### src/rtl/ula_pkg.sv
// Shared opcodes, FSM state encoding and flag bit positions for the sequential ALU.
package ula_pkg;

  localparam logic [2:0] OP_ADD = 3'b000;
  localparam logic [2:0] OP_SUB = 3'b001;
  localparam logic [2:0] OP_AND = 3'b010;
  localparam logic [2:0] OP_OR  = 3'b011;
  localparam logic [2:0] OP_XOR = 3'b100;
  localparam logic [2:0] OP_NOT = 3'b101;
  localparam logic [2:0] OP_MUL = 3'b110;
  localparam logic [2:0] OP_DIV = 3'b111;

  typedef enum logic [1:0] {
    OCIOSO = 2'd0,
    MULT   = 2'd1,
    DIVI   = 2'd2
  } estado_t;

  localparam int unsigned NUM_FLAGS = 4;
  localparam int unsigned FLAG_Z    = 3;
  localparam int unsigned FLAG_N    = 2;
  localparam int unsigned FLAG_C    = 1;
  localparam int unsigned FLAG_V    = 0;

endpackage

### src/rtl/ula_muldiv.sv
// Iterative unsigned shift-add multiplier / restoring divider, one bit per step.
// The *_next_c outputs are the register values after the current step.
module ula_muldiv #(
  parameter int unsigned W = 16
) (
  input  logic         clk,
  input  logic         rst,
  input  logic         load,
  input  logic         step,
  input  logic         mode,
  input  logic [W-1:0] a,
  input  logic [W-1:0] b,
  output logic [W-1:0] lo_next_c,
  output logic [W-1:0] hi_next_c,
  output logic         last_c
);

  localparam int unsigned CW = $clog2(W + 1);

  logic [W-1:0]  hi_q;
  logic [W-1:0]  lo_q;
  logic [W-1:0]  opr_q;
  logic          mode_q;
  logic [CW-1:0] cnt_q;

  logic [W:0] sum_c;
  logic [W:0] shifted_c;
  logic [W:0] diff_c;

  // hi/lo hold {partial product, multiplier} for MUL and {remainder, quotient} for DIV
  always_comb begin
    sum_c     = {1'b0, hi_q} + (lo_q[0] ? {1'b0, opr_q} : (W + 1)'(0));
    shifted_c = {hi_q, lo_q[W-1]};
    diff_c    = shifted_c - {1'b0, opr_q};
    if (mode_q) begin
      hi_next_c = diff_c[W] ? shifted_c[W-1:0] : diff_c[W-1:0];
      lo_next_c = {lo_q[W-2:0], ~diff_c[W]};
    end else begin
      hi_next_c = sum_c[W:1];
      lo_next_c = {sum_c[0], lo_q[W-1:1]};
    end
    last_c = step && (cnt_q == CW'(W - 1));
  end

  always_ff @(posedge clk or posedge rst) begin
    if (rst) begin
      hi_q   <= '0;
      lo_q   <= '0;
      opr_q  <= '0;
      mode_q <= 1'b0;
      cnt_q  <= '0;
    end else if (load) begin
      hi_q   <= '0;
      lo_q   <= mode ? a : b;
      opr_q  <= mode ? b : a;
      mode_q <= mode;
      cnt_q  <= '0;
    end else if (step) begin
      hi_q  <= hi_next_c;
      lo_q  <= lo_next_c;
      cnt_q <= last_c ? '0 : cnt_q + CW'(1);
    end
  end

endmodule

### src/rtl/ula_sequencial.sv
// Sequential ALU: single-cycle ADD/SUB/logic, iterative unsigned MUL/DIV,
// registered results and {Z,N,C,V} flags held until the next completed op.
module ula_sequencial
  import ula_pkg::*;
#(
  parameter int unsigned Tamanho_Da_Palavra = 16
) (
  input  logic                          clk,
  input  logic                          rst,
  input  logic                          start,
  input  logic [2:0]                    op,
  input  logic [Tamanho_Da_Palavra-1:0] entradaTemp,
  input  logic [Tamanho_Da_Palavra-1:0] entradaAcc,
  output logic [Tamanho_Da_Palavra-1:0] resultado,
  output logic [Tamanho_Da_Palavra-1:0] resultadoAlto,
  output logic [NUM_FLAGS-1:0]          flags,
  output logic                          busy,
  output logic                          done
);

  localparam int unsigned W = Tamanho_Da_Palavra;

  estado_t        state_q, state_d;
  logic [W-1:0]   res_d, hi_d;
  logic [NUM_FLAGS-1:0] flags_d;
  logic           busy_d, done_d;

  logic           load_c, step_c, mode_c, last_c;
  logic [W-1:0]   lo_next_c, hi_next_c;

  logic [W:0]     sum_c, dif_c;
  logic [W-1:0]   alu_res_c;
  logic           alu_c_c, alu_v_c;
  logic           wr_c, c_c, v_c;

  ula_muldiv #(.W(W)) u_muldiv (
    .clk       (clk),
    .rst       (rst),
    .load      (load_c),
    .step      (step_c),
    .mode      (mode_c),
    .a         (entradaTemp),
    .b         (entradaAcc),
    .lo_next_c (lo_next_c),
    .hi_next_c (hi_next_c),
    .last_c    (last_c)
  );

  // Single-cycle result and carry/overflow; dif_c[W] is the unsigned borrow
  always_comb begin
    sum_c     = {1'b0, entradaTemp} + {1'b0, entradaAcc};
    dif_c     = {1'b0, entradaTemp} - {1'b0, entradaAcc};
    alu_res_c = '0;
    alu_c_c   = 1'b0;
    alu_v_c   = 1'b0;
    case (op)
      OP_ADD: begin
        alu_res_c = sum_c[W-1:0];
        alu_c_c   = sum_c[W];
        alu_v_c   = (entradaTemp[W-1] == entradaAcc[W-1]) && (sum_c[W-1] != entradaTemp[W-1]);
      end
      OP_SUB: begin
        alu_res_c = dif_c[W-1:0];
        alu_c_c   = dif_c[W];
        alu_v_c   = (entradaTemp[W-1] != entradaAcc[W-1]) && (dif_c[W-1] != entradaTemp[W-1]);
      end
      OP_AND:  alu_res_c = entradaTemp & entradaAcc;
      OP_OR:   alu_res_c = entradaTemp | entradaAcc;
      OP_XOR:  alu_res_c = entradaTemp ^ entradaAcc;
      OP_NOT:  alu_res_c = ~entradaTemp;
      default: alu_res_c = '0;
    endcase
  end

  always_comb begin
    state_d = state_q;
    res_d   = resultado;
    hi_d    = resultadoAlto;
    flags_d = flags;
    busy_d  = busy;
    done_d  = 1'b0;
    load_c  = 1'b0;
    step_c  = 1'b0;
    mode_c  = (op == OP_DIV);
    wr_c    = 1'b0;
    c_c     = 1'b0;
    v_c     = 1'b0;

    case (state_q)
      OCIOSO: begin
        if (start) begin
          if (op == OP_MUL) begin
            load_c  = 1'b1;
            busy_d  = 1'b1;
            state_d = MULT;
          end else if (op == OP_DIV && entradaAcc != '0) begin
            load_c  = 1'b1;
            busy_d  = 1'b1;
            state_d = DIVI;
          end else if (op == OP_DIV) begin
            // Divide by zero saturates the quotient and passes A through as remainder
            res_d  = '1;
            hi_d   = entradaTemp;
            v_c    = 1'b1;
            wr_c   = 1'b1;
            done_d = 1'b1;
          end else begin
            res_d  = alu_res_c;
            hi_d   = '0;
            c_c    = alu_c_c;
            v_c    = alu_v_c;
            wr_c   = 1'b1;
            done_d = 1'b1;
          end
        end
      end
      MULT, DIVI: begin
        step_c = 1'b1;
        if (last_c) begin
          res_d   = lo_next_c;
          hi_d    = hi_next_c;
          c_c     = (state_q == MULT) && (hi_next_c != '0);
          wr_c    = 1'b1;
          done_d  = 1'b1;
          busy_d  = 1'b0;
          state_d = OCIOSO;
        end
      end
      default: state_d = OCIOSO;
    endcase

    if (wr_c) begin
      flags_d[FLAG_Z] = (res_d == '0);
      flags_d[FLAG_N] = res_d[W-1];
      flags_d[FLAG_C] = c_c;
      flags_d[FLAG_V] = v_c;
    end
  end

  always_ff @(posedge clk or posedge rst) begin
    if (rst) begin
      state_q       <= OCIOSO;
      resultado     <= '0;
      resultadoAlto <= '0;
      flags         <= '0;
      busy          <= 1'b0;
      done          <= 1'b0;
    end else begin
      state_q       <= state_d;
      resultado     <= res_d;
      resultadoAlto <= hi_d;
      flags         <= flags_d;
      busy          <= busy_d;
      done          <= done_d;
    end
  end

endmodule

### config.mk
export PLATFORM = ihp-sg13g2
export DESIGN_NAME = ula_sequencial
export DESIGN_NICKNAME = d
export VERILOG_FILES = /design/src/rtl/ula_pkg.sv /design/src/rtl/ula_muldiv.sv /design/src/rtl/ula_sequencial.sv
export SDC_FILE = /design/constraint.sdc
export NUM_CORES = 1
export LEC_CHECK = 0
export ABC_AREA = 1
export BUFFER_PORTS_ARGS = -buffer_cell sg13g2_buf_1
export CAP_MARGIN = 20
export CORE_MARGIN = 20
export CORE_UTILIZATION = 50
export CTS_CLUSTER_DIAMETER = 80
export DETAILED_ROUTE_END_ITERATION = 8
export PLACE_DENSITY = 0.72
export SETUP_SLACK_MARGIN = 0.4
export SLEW_MARGIN = 5
export SYNTH_ARGS = -nofsm -noshare
export SYNTH_HDL_FRONTEND = slang
export SYNTH_HIERARCHICAL = 1
export SYNTH_SLANG_ARGS = --single-unit
### constraint.sdc
create_clock -name clk -period 2.4 [get_ports clk]
set_input_delay 0.48 -clock clk [delete_from_list [all_inputs] [get_ports clk]]
set_output_delay 0.48 -clock clk [all_outputs]
set_load 0.02 [all_outputs]
Word level (Yosys, flattened, before mapping)
Cells that the tools add are included.
{"block": "classes", "magnitude_cmp": 0, "shift": 0, "bitwise_logic": 5, "n_mul": 0, "n_eq_ne": 19, "mux": 59, "reduce_logical": 16, "n_div": 0, "n_addsub": 5}
{"operator": "$mux 16", "n": 20}
{"operator": "$pmux 16 s6", "n": 1}
{"operator": "$pmux 16 s2", "n": 2}
{"operator": "$reduce_bool 16->1", "n": 2}
{"operator": "$mux 1", "n": 23}
{"operator": "$add 16x16->17", "n": 1}
{"operator": "$add 16x17->17", "n": 1}
{"operator": "$sub 16x16->17", "n": 1}
{"operator": "$sub 17x16->17", "n": 1}
{"operator": "$and 16x16->16", "n": 1}
{"operator": "$logic_not 16->1", "n": 1}
{"operator": "$not 16->16", "n": 1}
{"operator": "$or 16x16->16", "n": 1}
{"operator": "$xor 16x16->16", "n": 1}
{"operator": "$mux 5", "n": 3}
{"operator": "$eq 3x3->1 const B", "n": 4}
{"operator": "$pmux 1 s2", "n": 5}
{"operator": "$mux 2", "n": 4}
{"operator": "$eq 3x2->1 const B", "n": 2}
{"operator": "$ne 2x2->1 const B", "n": 3}
{"operator": "$add 5x1->5 const B", "n": 1}
{"operator": "$eq 5x4->1 const B", "n": 1}
{"operator": "$logic_and 1x1->1", "n": 5}
{"operator": "$reduce_and 5->1", "n": 1}
{"operator": "15 further kinds", "n": 18}
{"block": "totals", "register_bits": 94, "latchBits": 0, "inputBits": 38, "mem_count": 0, "wordCells": 115, "out_inout_bits": 38, "rom_bits": 0, "ramBits": 0}

Longest topological paths before layout
Gate-level depths: netlist of the first run.
{"block": "logic_depth", "depth_word": 9, "mapped_depth": 37, "mapped_depth_nobuf": 37}

Modules after synthesis
The synthesis of the first run kept the hierarchy.
{"mod": "ula_muldiv", "cells_each": 672, "seq_area_each_um2": 2645.4, "instances": 1, "area_each_um2": 7885.0}
{"mod": "ula_sequencial", "cells_each": 573, "seq_area_each_um2": 1959.6, "instances": 1, "area_each_um2": 6650.2}

Worst setup path after synthesis of the first run
OpenSTA, ideal clock, no wires.
{"block": "synth_timing", "path_type": "reg-to-reg", "startpoint": "reg state_q[0]", "endpoint": "reg flags[3]", "period_less_slack_ns": 2.583, "setup_ns": 0.117, "t_required_ns": 2.283, "path_buffers": 1, "path_slack_ns": -0.183, "path_stages_with_launch": 29, "arrival_time_ns": 2.466, "path_cell_list": "dfrbpq_1 xnor2_1 inv_1 buf_1 nand2_1 inv_1 nand2_1 inv_1 nand2_1 nor3_1 inv_1 o21ai_1 nand2_2 inv_4 o21ai_1 nor2b_1 inv_1 nor4_1 nand2b_1 nor3_1 nor2b_1 nand3_1 nor2_1 nand3_1 nor2_1 nand3_1 nor2_2 nand3_1 nand2_1"}
{"block": "synth_via", "elab_cells_between_ends": 11, "cone_classes": "eq/ne: 2; mux: 5; reduce/logical: 4"}
{"element": "start, declared", "line": "ula_sequencial.sv:23", "rtl": "estado_t state_q, state_d;"}
{"element": "start signal, assigned", "line": "ula_sequencial.sv:149", "rtl": "state_q <= state_d;"}
{"element": "$eq 2x1->1 / $eq 2x2->1 (equally long branches)", "line": "ula_sequencial.sv:89", "rtl": "case (state_q)"}
{"element": "$reduce_or 2->1 (*)", "line": "ula_sequencial.sv:89"}
{"element": "$mux 1 (*)", "line": "ula_sequencial.sv:89"}
{"element": "via step_c", "line": "ula_sequencial.sv:28", "rtl": "logic load_c, step_c, mode_c, last_c;"}
{"element": "$logic_and 1x1->1 (*)", "line": "ula_muldiv.sv:42", "rtl": "last_c = step && (cnt_q == CW'(W - 1));"}
{"element": "via last_c", "line": "ula_sequencial.sv:28"}
{"element": "$mux 1 (*)"}
{"element": "$pmux 1 s2 (*)"}
{"element": "via done_d", "line": "ula_sequencial.sv:26", "rtl": "logic busy_d, done_d;"}
{"element": "end signal, assigned", "line": "ula_sequencial.sv:152", "rtl": "flags <= flags_d;"}
{"element": "end, declared", "line": "ula_sequencial.sv:16", "rtl": "output logic [NUM_FLAGS-1:0] flags,"}
The timed path passes the listed nets; every way through them passes the cells marked *.
A chain may end at the register's enable or synchronous reset.

==> key figures, run 1 <==
Route
  – Post-DRT Antenna Nets: 0
  – Routed vias: 11467
  – Wire length on Metal2: 21830 um
  – Wire per inst: 26.02 um
  – Iteration-0 DRC count of the detailed router: 985
  – WL final: 48030 um
  – DR WL Metal4: 6894 um
  – Number of remaining DRC errors: 0
  – Vias per inst: 6.212
  – Drt pass-1 iters: 5
  – Metal3 WL: 19080 um

Worst setup path
  – R2R Setup Slk: -0.85 ns
  – CP most frequent cell: buf_1
  – Worst-path fanout max: 3
  – Cells on worst reg2reg path: 41
  – R2R Path Start: u_muldiv/opr_q[1]$_DFFE_PP0P_
  – Type of origin of the critical path: register
  – Critical path depth in cells: 41
  – Worst path arrival time: 3.42 ns
  – Crit Reg-Reg Endpoint: u_muldiv/opr_q[1]$_DFFE_PP0P_
  – CP Data Required Time: 2.57 ns
  – Worst setup path startpoint: u_muldiv/opr_q[1]$_DFFE_PP0P_
  – Crit-path leading delay family: buffers and inverters
  – CP Buf/Inv Count: 40
  – CP max-delay cell: dfrbpq_2
  – Crit path kind: reg -> reg
  – Capturing element type of the critical path: register
  – Critical path's largest stage delay: 0.20 ns
  – Worst setup endpoint: u_muldiv/opr_q[1]$_DFFE_PP0P_

Final layout
  – Commonest non-fill, non-tap cell in the layout: buf_1
  – Fillcell total: 1396
  – Commonest non-fill, non-tap cells in the layout: buf_1 (561), nand2_1 (205), inv_1 (142)
  – Post-route cell area: 20020 um2
  – Final net count: 1871
  – Multi-input logic area: 8771 um2
  – Non-Filler Instances: 1846
  – Synthesis-to-layout area growth: 37.71%
  – Antenna Cells: 0
  – Register area: 4614 um2
  – Share of cells above drive strength 1: 13.81%

Synth
  – Synth cell types: 35
  – Mean Syn Cell Area: 11.68 um2
  – Mapped cell area: 14540 um2
  – Sequential-to-total area share from yosys stat: 31.68%
  – Synth Register Bits: 94
  – Syn Inst Count: 1245
  – Synth warn: 4
  – Syn Nets: 1283

Power
  – Clock power frac: 13.4%
  – Sequential share of power: 29.2%
  – Pwr/cell area: 591.9 nW/um2
  – Sw Share: 40.38%
  – Pint: 0.007064 W
  – Comb power frac: 57.4%
  – Pleak: 649.0 nW
  – Peak supply drop: 13.73 mV
  – Psw: 0.004784 W

STA
  – Crit path time final: 3.249 ns
  – RSZ-0062 raised after global routing: yes
  – Worst Setup Slack, final: -0.8488 ns
  – Max-Slew Margin vs Limit: 87.48%
  – Count of final hold-check violations: 0
  – Final Skew: 0.008768 ns
  – Max-slew violation count: 0
  – Max-fanout violation count: 1
  – Fmax: 307.8 MHz
  – Tcrit/Tclk final: 135.4%
  – Worst-margin pin slew: 0.3139 ns
  – Setup Viol. Count Final: 39

Die
  – Core Area: 28260 um2
  – Well Taps: 0
  – Boundary Pins: 76
  – Site row count: 44
  – Die width: 210.5 um
  – Die height: 210.5 um
  – Die area: 44310 um2
  – Initial Utilization: 51.44%

Status
  – Violated checks: max-fanout violations, negative setup slack
  – Status: finished, violations left

CTS
  – # clock sinks: 94
  – Clock buffer depth: 2
  – Clk Latency, worst-skew pair: 0.30 ns
  – Htree depth: 4
  – CTS tree: done
  – Clock-pin slew on the worst setup and hold paths: 0.03 ns
  – Num CTS Buffers: 17
  – Clk root buf: buf_8
  – Hold-fix buffers, CTS: 0

Placed design
  – I/O Buffers: 75
  – HPWL after DPL: 33370 um
  – Area after DPL: 17270 um2
  – Placed insts: 1620
  – Routability congestion estimate: 0.5336

Global route
  – Largest net degree at the start of global routing: 17
  – Total track usage: 13.82%
  – Global-route wire length before repair: 70530 um
  – Grt ovf: 0
  – Antenna violations before repair: 0
  – Vias in the first global route: 10436

Run
  – Max_cap viols: 0

Worst hold path
  – Hold Crit Class: reg -> reg
## power groups by stage
stage                     combinational [W]  clock, W  sequential (W)
after floorplan                     0.00308         0         0.00348
after global placement              0.00484         0         0.00341
after detailed placement            0.00493         0         0.00343
after CTS                           0.00592   0.00157         0.00342
after global routing                0.00733   0.00164         0.00350
final                               0.00681   0.00159         0.00345
## cell usage after synthesis (all sizes together)
master  count  area share, %
a21oi     100            6.5
nand3b      6           0.52
nor3       24            1.5
or2         3           0.19
xor2        7           0.70
nand4       6           0.45
nor4       10           0.75
inv       150            5.7
a221oi      4           0.40
nand3     110            6.9
o21ai     130            8.1
a22oi      48            3.6
and2       11           0.69
mux2        1           0.12
nor2b      16            1.0
and3        4           0.35
a21o        5           0.44
nor2       96            5.0
xnor2      21            2.1
buf        58            4.1
nand2     303             17
dfrbpq     94             32
nand2b     38            2.4
## worst reg2reg max path: cells and delay by family, from the launching register on
kind                   cells  stage delay (ns)
AO/OA/AOI/OAI              1             0.08
buffers and inverters     40             2.83
flip-flops                 1             0.20
## metal layers
layer | global-route usage, % | part of all wire (%)
Metal2 | 34.72 | 45
Metal3 | 20.06 | 40
Metal4 | 2.456 | 14
Metal5 | 0 | 0.46
## flip-flops by register name, indices dropped and copies added (netlist names)
register,flops
busy,1
u_muldiv/opr_q,16
state_q,2
flags,4
u_muldiv/mode_q,1
done,1
u_muldiv/cnt_q,5
u_muldiv/hi_q,16
resultadoAlto,16
resultado,16
u_muldiv/lo_q,16
## worst min path at each step
stage,start,end,slack [ns],depth (start not counted)
finish,resultadoAlto[12]$_DFFE_PP0P_,resultadoAlto[12]$_DFFE_PP0P_,0.29,2
global route,u_muldiv/cnt_q[4]$_DFFE_PP0P_,u_muldiv/cnt_q[4]$_DFFE_PP0P_,0.32,2
CTS,resultadoAlto[3]$_DFFE_PP0P_,resultadoAlto[3]$_DFFE_PP0P_,0.29,2
detailed placement,resultadoAlto[3]$_DFFE_PP0P_,resultadoAlto[3]$_DFFE_PP0P_,0.28,2
global placement,u_muldiv/cnt_q[4]$_DFFE_PP0P_,u_muldiv/cnt_q[4]$_DFFE_PP0P_,0.27,2
floorplan,u_muldiv/cnt_q[4]$_DFFE_PP0P_,u_muldiv/cnt_q[4]$_DFFE_PP0P_,0.26,2
## logic make-up (layout without fill, tap and decap cells)
family          count (synthesis)  count (layout)  synth area share (%)
simple gates                  627             627                 36.54
compound gates                287             287                 19.04
buf+inv                       208             809                 9.824
flops                          94              94                 31.68
xor+xnor                       28              28                 2.796
mux                             1               1                0.1248
## area by class of cell
cell class / count / share of cell area [%]
flip-flops and latches: 94 / 23.05
multi-input cells: 943 / 43.81
clock buffers: 30 / 4.215
clock inverters: 2 / 0.05438
repair buffers: 627 / 24.64
inverters: 150 / 4.224
## metrics by stage
stage	hold slack, ns	power (W)	TNS [ns]	setup WS, ns	util [%]
after detailed placement	0.2812	0.008359	-3.253	-0.4281	61.12
after CTS	0.2901	0.01090	-2.077	-0.2708	69.57
after global placement	0.2715	0.008250	-2.178	-0.4136	61.12
final	0.2935	0.01185	-18.97	-0.8488	70.83
after global routing	0.3179	0.01247	-26.06	-0.9522	70.83
after floorplan	0.2623	0.006560	0	0.05742	-
## repair_timing
item	4_1_cts	5_1_grt
setup endpoints to repair	44	74
setup buffers	170	24
pin swaps	59	40
gates cloned	0	0
gates resized for setup	70	51
No activity file was read; power rests on OpenSTA's default activity.
==> run 2, diff against run 1 <==
--- a/config.mk
+++ b/config.mk
@@ -6,13 +6,14 @@
 export NUM_CORES = 1
 export LEC_CHECK = 0
 export ABC_AREA = 1
-export BUFFER_PORTS_ARGS = -buffer_cell sg13g2_buf_1
 export CAP_MARGIN = 20
 export CORE_MARGIN = 20
 export CORE_UTILIZATION = 50
 export CTS_CLUSTER_DIAMETER = 80
+export CTS_CLUSTER_SIZE = 5
 export DETAILED_ROUTE_END_ITERATION = 8
-export PLACE_DENSITY = 0.72
+export DONT_BUFFER_PORTS = 1
+export PLACE_DENSITY = 0.69
 export SETUP_SLACK_MARGIN = 0.4
 export SLEW_MARGIN = 5
 export SYNTH_ARGS = -nofsm -noshare
==> run 2 against run 1 <==
Effect of this change: the flow still finishes with violations (max-fanout violations, negative setup slack); combinational power fell by 3.5%; largest cell class unchanged; critical path depth fell by 1; non-clock buffer count fell by 107; highest routed layer unchanged; clock power barely moved.
==> key figures, run 2 (same netlist as run 1, synthesis figures left out) <==
Die
  – Site row count: 44
  – Well Taps: 0
  – Boundary Pins: 76
  – Die width: 210.5 um
  – Core Area: 28260 um2
  – Die area: 44310 um2
  – Initial Utilization: 51.44%
  – Die height: 210.5 um

Route
  – WL final: 45740 um
  – Routed vias: 10851
  – Vias per inst: 6.240
  – Wire per inst: 26.30 um
  – Metal3 WL: 19260 um
  – Wire length on Metal2: 20820 um
  – Post-DRT Antenna Nets: 0
  – Drt pass-1 iters: 5
  – Number of remaining DRC errors: 0
  – Iteration-0 DRC count of the detailed router: 1002
  – DR WL Metal4: 5530 um

STA
  – Setup Viol. Count Final: 36
  – Max-Slew Margin vs Limit: 86.29%
  – RSZ-0062 raised after global routing: yes
  – Count of final hold-check violations: 0
  – Worst Setup Slack, final: -0.8029 ns
  – Tcrit/Tclk final: 133.5%
  – Final hold slack: 0.2927 ns
  – Max-slew violation count: 0
  – Max-fanout violation count: 1
  – Crit path time final: 3.203 ns
  – Sum Neg Setup Slack: -14.68 ns
  – Worst-margin pin slew: 0.3438 ns
  – Fmax: 312.2 MHz
  – Final Skew: 0.008840 ns

Power
  – Clock power frac: 13.5%
  – Pwr/cell area: 615.2 nW/um2
  – Sequential share of power: 30.8%
  – Comb power frac: 55.7%
  – Psw: 0.004717 W
  – Pint: 0.007082 W
  – Peak supply drop: 52.52 mV
  – Sw Share: 39.98%
  – Pleak: 688.7 nW

Global route
  – Total track usage: 12.89%
  – Metal3 usage: 19.81%
  – Vias in the first global route: 9904
  – Metal4 usage: 1.512%
  – Grt ovf: 0
  – Antenna violations before repair: 0
  – Largest net degree at the start of global routing: 17
  – Global-route wire length before repair: 66240 um
  – Layer with the highest usage: Metal2
  – Metal2 Resource Use GR: 31.75%

Worst setup path
  – CP most frequent cell: buf_1
  – Worst-path fanout max: 3
  – Crit path kind: reg -> reg
  – Capturing element type of the critical path: register
  – CP max-delay cell: dfrbpq_2
  – Type of origin of the critical path: register
  – Worst path arrival time: 3.38 ns
  – Critical path's largest stage delay: 0.20 ns
  – CP Data Required Time: 2.58 ns

Final layout
  – Post-route cell area: 19180 um2
  – Commonest non-fill, non-tap cell in the layout: buf_1
  – Antenna Cells: 0
  – Synthesis-to-layout area growth: 31.95%
  – Share of cells above drive strength 1: 15.64%
  – Commonest non-fill, non-tap cells in the layout: buf_1 (447), nand2_1 (197), inv_1 (140)
  – Non-Filler Instances: 1739
  – Final net count: 1764

CTS
  – CTS tree: done
  – Htree depth: 4
  – # clock sinks: 94
  – Clock buffer depth: 2
  – Clk root buf: buf_8
  – Clk Latency, worst-skew pair: 0.30 ns
  – Clock-pin slew on the worst setup and hold paths: 0.03 ns
  – Hold-fix buffers, CTS: 0
  – Num CTS Buffers: 17

Placed design
  – Placed insts: 1497
  – I/O Buffers: 0
  – HPWL after DPL: 31740 um
  – Area after DPL: 16410 um2
  – Routability congestion estimate: 0.5341

Status
  – Status: finished, violations left
  – Violated checks: max-fanout violations, negative setup slack

Worst hold path
  – Hold Crit Class: reg -> reg

Run
  – Max_cap viols: 0
[run 2: layout make-up]
type | count | area (um2)
fill | 1440 | 9079
multi-input combinational | 943 | 8802
sequential | 94 | 4612
timing repair buffer | 520 | 4064
inverter | 150 | 849.1
clock buffer | 30 | 843.7
clock inverter | 2 | 10.89
[run 2: metal layers]
metal,share of wire [%],vias up
Metal5,0.26,-
Metal4,12,11
Metal3,42,788
Metal2,46,4889
Metal1,-,5163
[run 2: worst paths after layout]
check                                                   start  cells past startpoint                        endpoint  slack [ns]
worst min register to register  u_muldiv/cnt_q[4]$_DFFE_PP0P_                      2   u_muldiv/cnt_q[4]$_DFFE_PP0P_        0.29
min in group asynchronous                                 rst                      1    resultadoAlto[1]$_DFFE_PP0P_        0.35
worst max register to register  u_muldiv/opr_q[1]$_DFFE_PP0P_                     40    u_muldiv/hi_q[6]$_DFFE_PP0P_       -0.80
worst min-delay path            u_muldiv/cnt_q[4]$_DFFE_PP0P_                      2   u_muldiv/cnt_q[4]$_DFFE_PP0P_        0.29
max in group asynchronous                                 rst                      3  u_muldiv/opr_q[10]$_DFFE_PP0P_        1.31
worst max-delay path            u_muldiv/opr_q[1]$_DFFE_PP0P_                     40    u_muldiv/hi_q[6]$_DFFE_PP0P_       -0.80
[run 2: stage by stage]
step	util [%]	power, W	setup WS (ns)
2_1_floorplan	-	0.006560	0.05742
3_3_place_gp	58.01	0.007954	-0.3172
3_5_place_dp	58.06	0.008052	-0.4165
4_1_cts	66.27	0.01067	-0.3506
5_1_grt	67.87	0.01237	-0.9461
6_report	67.87	0.01180	-0.8029
[run 2: power groups by stage]
stage | Sequential [W] | Combinational, W | Clock (W)
floorplan | 0.00348 | 0.00308 | 0
global placement | 0.00362 | 0.00433 | 0
detailed placement | 0.00363 | 0.00442 | 0
CTS | 0.00363 | 0.00545 | 0.00159
global route | 0.00369 | 0.00702 | 0.00167
finish | 0.00364 | 0.00657 | 0.00159
[run 2: what timing repair did]
action                                  4_1_cts  5_1_grt
setup buffers                               181       29
pin swaps                                    34       34
resized for setup                            40       85
endpoints found under the setup margin       41       59
[run 2: worst max-delay path, delay by kind of cell, from the launching register on]
family | cells | cell delay [ns]
simple gates | 11 | 0.81
buf+inv | 27 | 1.83
compound gates | 2 | 0.23
flops | 1 | 0.20
==> run 3, diff against run 2 <==
--- a/config.mk
+++ b/config.mk
@@ -18,5 +18,4 @@
 export SLEW_MARGIN = 5
 export SYNTH_ARGS = -nofsm -noshare
 export SYNTH_HDL_FRONTEND = slang
-export SYNTH_HIERARCHICAL = 1
 export SYNTH_SLANG_ARGS = --single-unit
==> run 3 against run 2 <==
Effect of this change: the run still ends with max-fanout violations, negative setup slack unresolved; core utilization shrank 4.6 points; critical path depth fell by 7; power fell by 15%; cell count down 7.9%; critical path type unchanged; clock skew shrank 0.0017 ns; combinational power shrank 27%; global-route usage is 1.0 points lower; register-to-register slack improved by 0.39 ns; hold slack worse by 0.015 ns; largest cell class unchanged; sequential power is essentially flat; synthesized cell count grew 0.64%.
==> key figures, run 3 <==
Status
  – Status: finished, violations left
  – Violated checks: max-fanout violations, negative setup slack

Final layout
  – Synthesis-to-layout area growth: 23.11%
  – Register area: 4616 um2
  – Post-route cell area: 17930 um2
  – Share of cells above drive strength 1: 13.36%
  – Commonest non-fill, non-tap cell in the layout: buf_1
  – Multi-input logic area: 8571 um2
  – Fillcell total: 1557
  – Commonest non-fill, non-tap cells in the layout: buf_1 (359), nand2_1 (216), inv_1 (153)
  – Antenna Cells: 0
  – Final net count: 1627

Placed design
  – Routability congestion estimate: 0.5177
  – Area after DPL: 15760 um2
  – I/O Buffers: 0
  – HPWL after DPL: 30530 um

Synth
  – Sequential-to-total area share from yosys stat: 31.62%
  – Area leader, netlist: dfrbpq_1
  – Synth Flop Type: dfrbpq_1
  – Commonest cells post-synth: nand2_1 (282), inv_1 (158), o21ai_1 (133)
  – Most frequent cell after synthesis: nand2_1
  – Syn Inst Count: 1253
  – Syn Nets: 1291
  – Largest family of logic cells by synthesized area: simple AND/OR/NAND/NOR gates
  – Complex-gate fraction of the synthesized area: 17.17%
  – Mapped cell area: 14570 um2
  – Synth warn: 1
  – Post-synthesis xor/xnor area fraction: 3.389%
  – Mean Syn Cell Area: 11.62 um2
  – Synth Register Bits: 94
  – Synth cell types: 35
  – Post-synth top area share: 31.62%
  – Mux contribution to synthesized area: 0.1246%
  – Simple-gate share of the synthesized area: 35.84%
  – Largest cells by area after synthesis: dfrbpq_1 (32%), nand2_1 (14%), o21ai_1 (8.3%)

STA
  – Fmax: 355.5 MHz
  – Worst Setup Slack, final: -0.4131 ns
  – Crit path time final: 2.813 ns
  – Setup Viol. Count Final: 36
  – Max-fanout violation count: 1
  – Sum Neg Setup Slack: -9.086 ns
  – Max-slew violation count: 0
  – Max-Slew Margin vs Limit: 87.12%
  – Final Skew: 0.007190 ns
  – RSZ-0062 raised after global routing: yes
  – Count of final hold-check violations: 0
  – Worst-margin pin slew: 0.3231 ns
  – Tcrit/Tclk final: 117.2%

Power
  – Comb power frac: 47.8%
  – Clock power frac: 15.5%
  – Pint: 0.006152 W
  – Peak supply drop: 18.28 mV
  – Pwr/cell area: 558.2 nW/um2
  – Sw Share: 38.53%
  – Sequential share of power: 36.7%
  – Psw: 0.003857 W
  – Pleak: 746.3 nW

Worst setup path
  – CP Data Required Time: 2.57 ns
  – Worst path arrival time: 2.99 ns
  – CP Buf/Inv Count: 17
  – Crit-path leading delay family: buffers and inverters
  – Crit path kind: reg -> reg
  – Critical path's largest stage delay: 0.20 ns
  – CP most frequent cell: buf_1
  – Capturing element type of the critical path: register
  – Type of origin of the critical path: register
  – Worst-path fanout max: 2
  – CP max-delay cell: dfrbpq_2

Worst hold path
  – Hold Crit Class: reg -> reg

Route
  – Metal3 WL: 16740 um
  – Iteration-0 DRC count of the detailed router: 810
  – WL final: 40760 um
  – DR WL Metal4: 4249 um
  – Uppermost layer routed: Metal5
  – Wire per inst: 25.44 um
  – Drt pass-1 iters: 4
  – Wire length on Metal2: 19750 um
  – Post-DRT Antenna Nets: 0
  – Routed vias: 10010
  – Vias per inst: 6.248
  – Number of remaining DRC errors: 0

Global route
  – Largest net degree at the start of global routing: 17
  – Vias in the first global route: 9165
  – Global-route wire length before repair: 60900 um
  – Grt ovf: 0
  – Antenna violations before repair: 0
  – Total track usage: 11.89%

CTS
  – Htree depth: 4
  – Clock-pin slew on the worst setup and hold paths: 0.03 ns
  – Num CTS Buffers: 17
  – Clock buffer depth: 2
  – Hold-fix buffers, CTS: 0
  – CTS tree: done
  – Clk Latency, worst-skew pair: 0.30 ns
  – Clk root buf: buf_8
  – # clock sinks: 94

Die
  – Die area: 44390 um2
  – Die width: 210.7 um
  – Initial Utilization: 51.40%
  – Core Area: 28340 um2
  – Well Taps: 0
  – Die height: 210.7 um
  – Site row count: 44
  – Boundary Pins: 76

Run
  – Max_cap viols: 0
[run 3: cell types whose count changed after synthesis, sizes merged, moves of 4 or more]
cell,previous run,this run
nand3,110,101
nand2,303,322
xnor2,21,27
a221oi,4,8
a21oi,100,61
a21o,5,9
and2,11,2
inv,150,164
nor2,96,125
nor2b,16,21
nand2b,38,19
buf,58,65
[run 3: final timing paths]
path                                          startpoint                             to  slack (ns)  depth (start not counted)
setup / recovery            u_muldiv.hi_q[1]$_DFFE_PP0P_           flags[1]$_DFFE_PP0P_       -0.41                         33
min in group asynchronous                            rst  u_muldiv.cnt_q[4]$_DFFE_PP0P_        0.57                          2
hold reg to reg            u_muldiv.cnt_q[4]$_DFFE_PP0P_  u_muldiv.cnt_q[4]$_DFFE_PP0P_        0.28                          2
setup reg to reg            u_muldiv.hi_q[1]$_DFFE_PP0P_           flags[1]$_DFFE_PP0P_       -0.41                         33
max in group asynchronous                            rst        resultado[14]$_DFF_PP0_        1.36                          4
hold / removal             u_muldiv.cnt_q[4]$_DFFE_PP0P_  u_muldiv.cnt_q[4]$_DFFE_PP0P_        0.28                          2
[run 3: area by class of cell]
type	instances	share of cell area, %
Clock buffer	30	4.705
Clock inverter	2	0.06071
Inverter	164	5.211
Multi-Input combinational cell	929	47.80
Sequential cell	94	25.74
Timing Repair Buffer	383	16.48
[run 3: kinds of logic (layout without fill, tap and decap cells)]
logic type,count (synthesis),count (layout)
AND/OR/NAND/NOR,637,637
AO/OA/AOI/OAI,257,257
buffers and inverters,230,579
flip-flops,94,94
XOR/XNOR,34,34
multiplexers,1,1
[run 3: worst reg2reg max path, delay by kind of cell, from the launching register on]
family	cells	stage delay [ns]
buffers and inverters	17	1.25
and+or+nand+nor	14	0.97
xor gates and xnor gates	2	0.25
DFF	1	0.20
[run 3: power groups by stage]
stage	sequential [W]	clock, W	combinational [W]
after global placement	0.00368	0	0.00359
final	0.00367	0.00155	0.00478
after floorplan	0.00352	0	0.00256
after CTS	0.00369	0.00158	0.00424
after global routing	0.00375	0.00163	0.00520
after detailed placement	0.00369	0	0.00363
[run 3: through the flow]
step / instances / setup WS [ns] / util, % / power (W) / hold slack (ns)
6_report: 1602 / -0.4131 / 63.27 / 0.01001 / 0.2774
3_5_place_dp: 1443 / -0.2678 / 55.62 / 0.007324 / 0.2727
3_3_place_gp: 1443 / -0.2448 / 55.62 / 0.007267 / 0.2695
2_1_floorplan: 1253 / 0.02230 / - / 0.006076 / 0.2546
4_1_cts: 1589 / -0.03838 / 62.21 / 0.009508 / 0.2814
5_1_grt: 1602 / -0.6170 / 63.27 / 0.01058 / 0.3037
[run 3: repair_timing]
action | in CTS | in global routing
endpoints found under the setup margin | 41 | 45
gates resized for setup | 42 | 58
pin swaps | 35 | 26
hold endpoints to repair | 0 | 0
setup buffers | 114 | 13
[run 3: per-layer routing]
| layer | up-vias | GRT usage [%] |
|---|---|---|
| Metal2 | 4549 | 30.55 |
| Metal3 | 606 | 17.42 |
| Metal1 | 4845 | - |
| Metal4 | 10 | 1.223 |
| Metal5 | - | 0 |
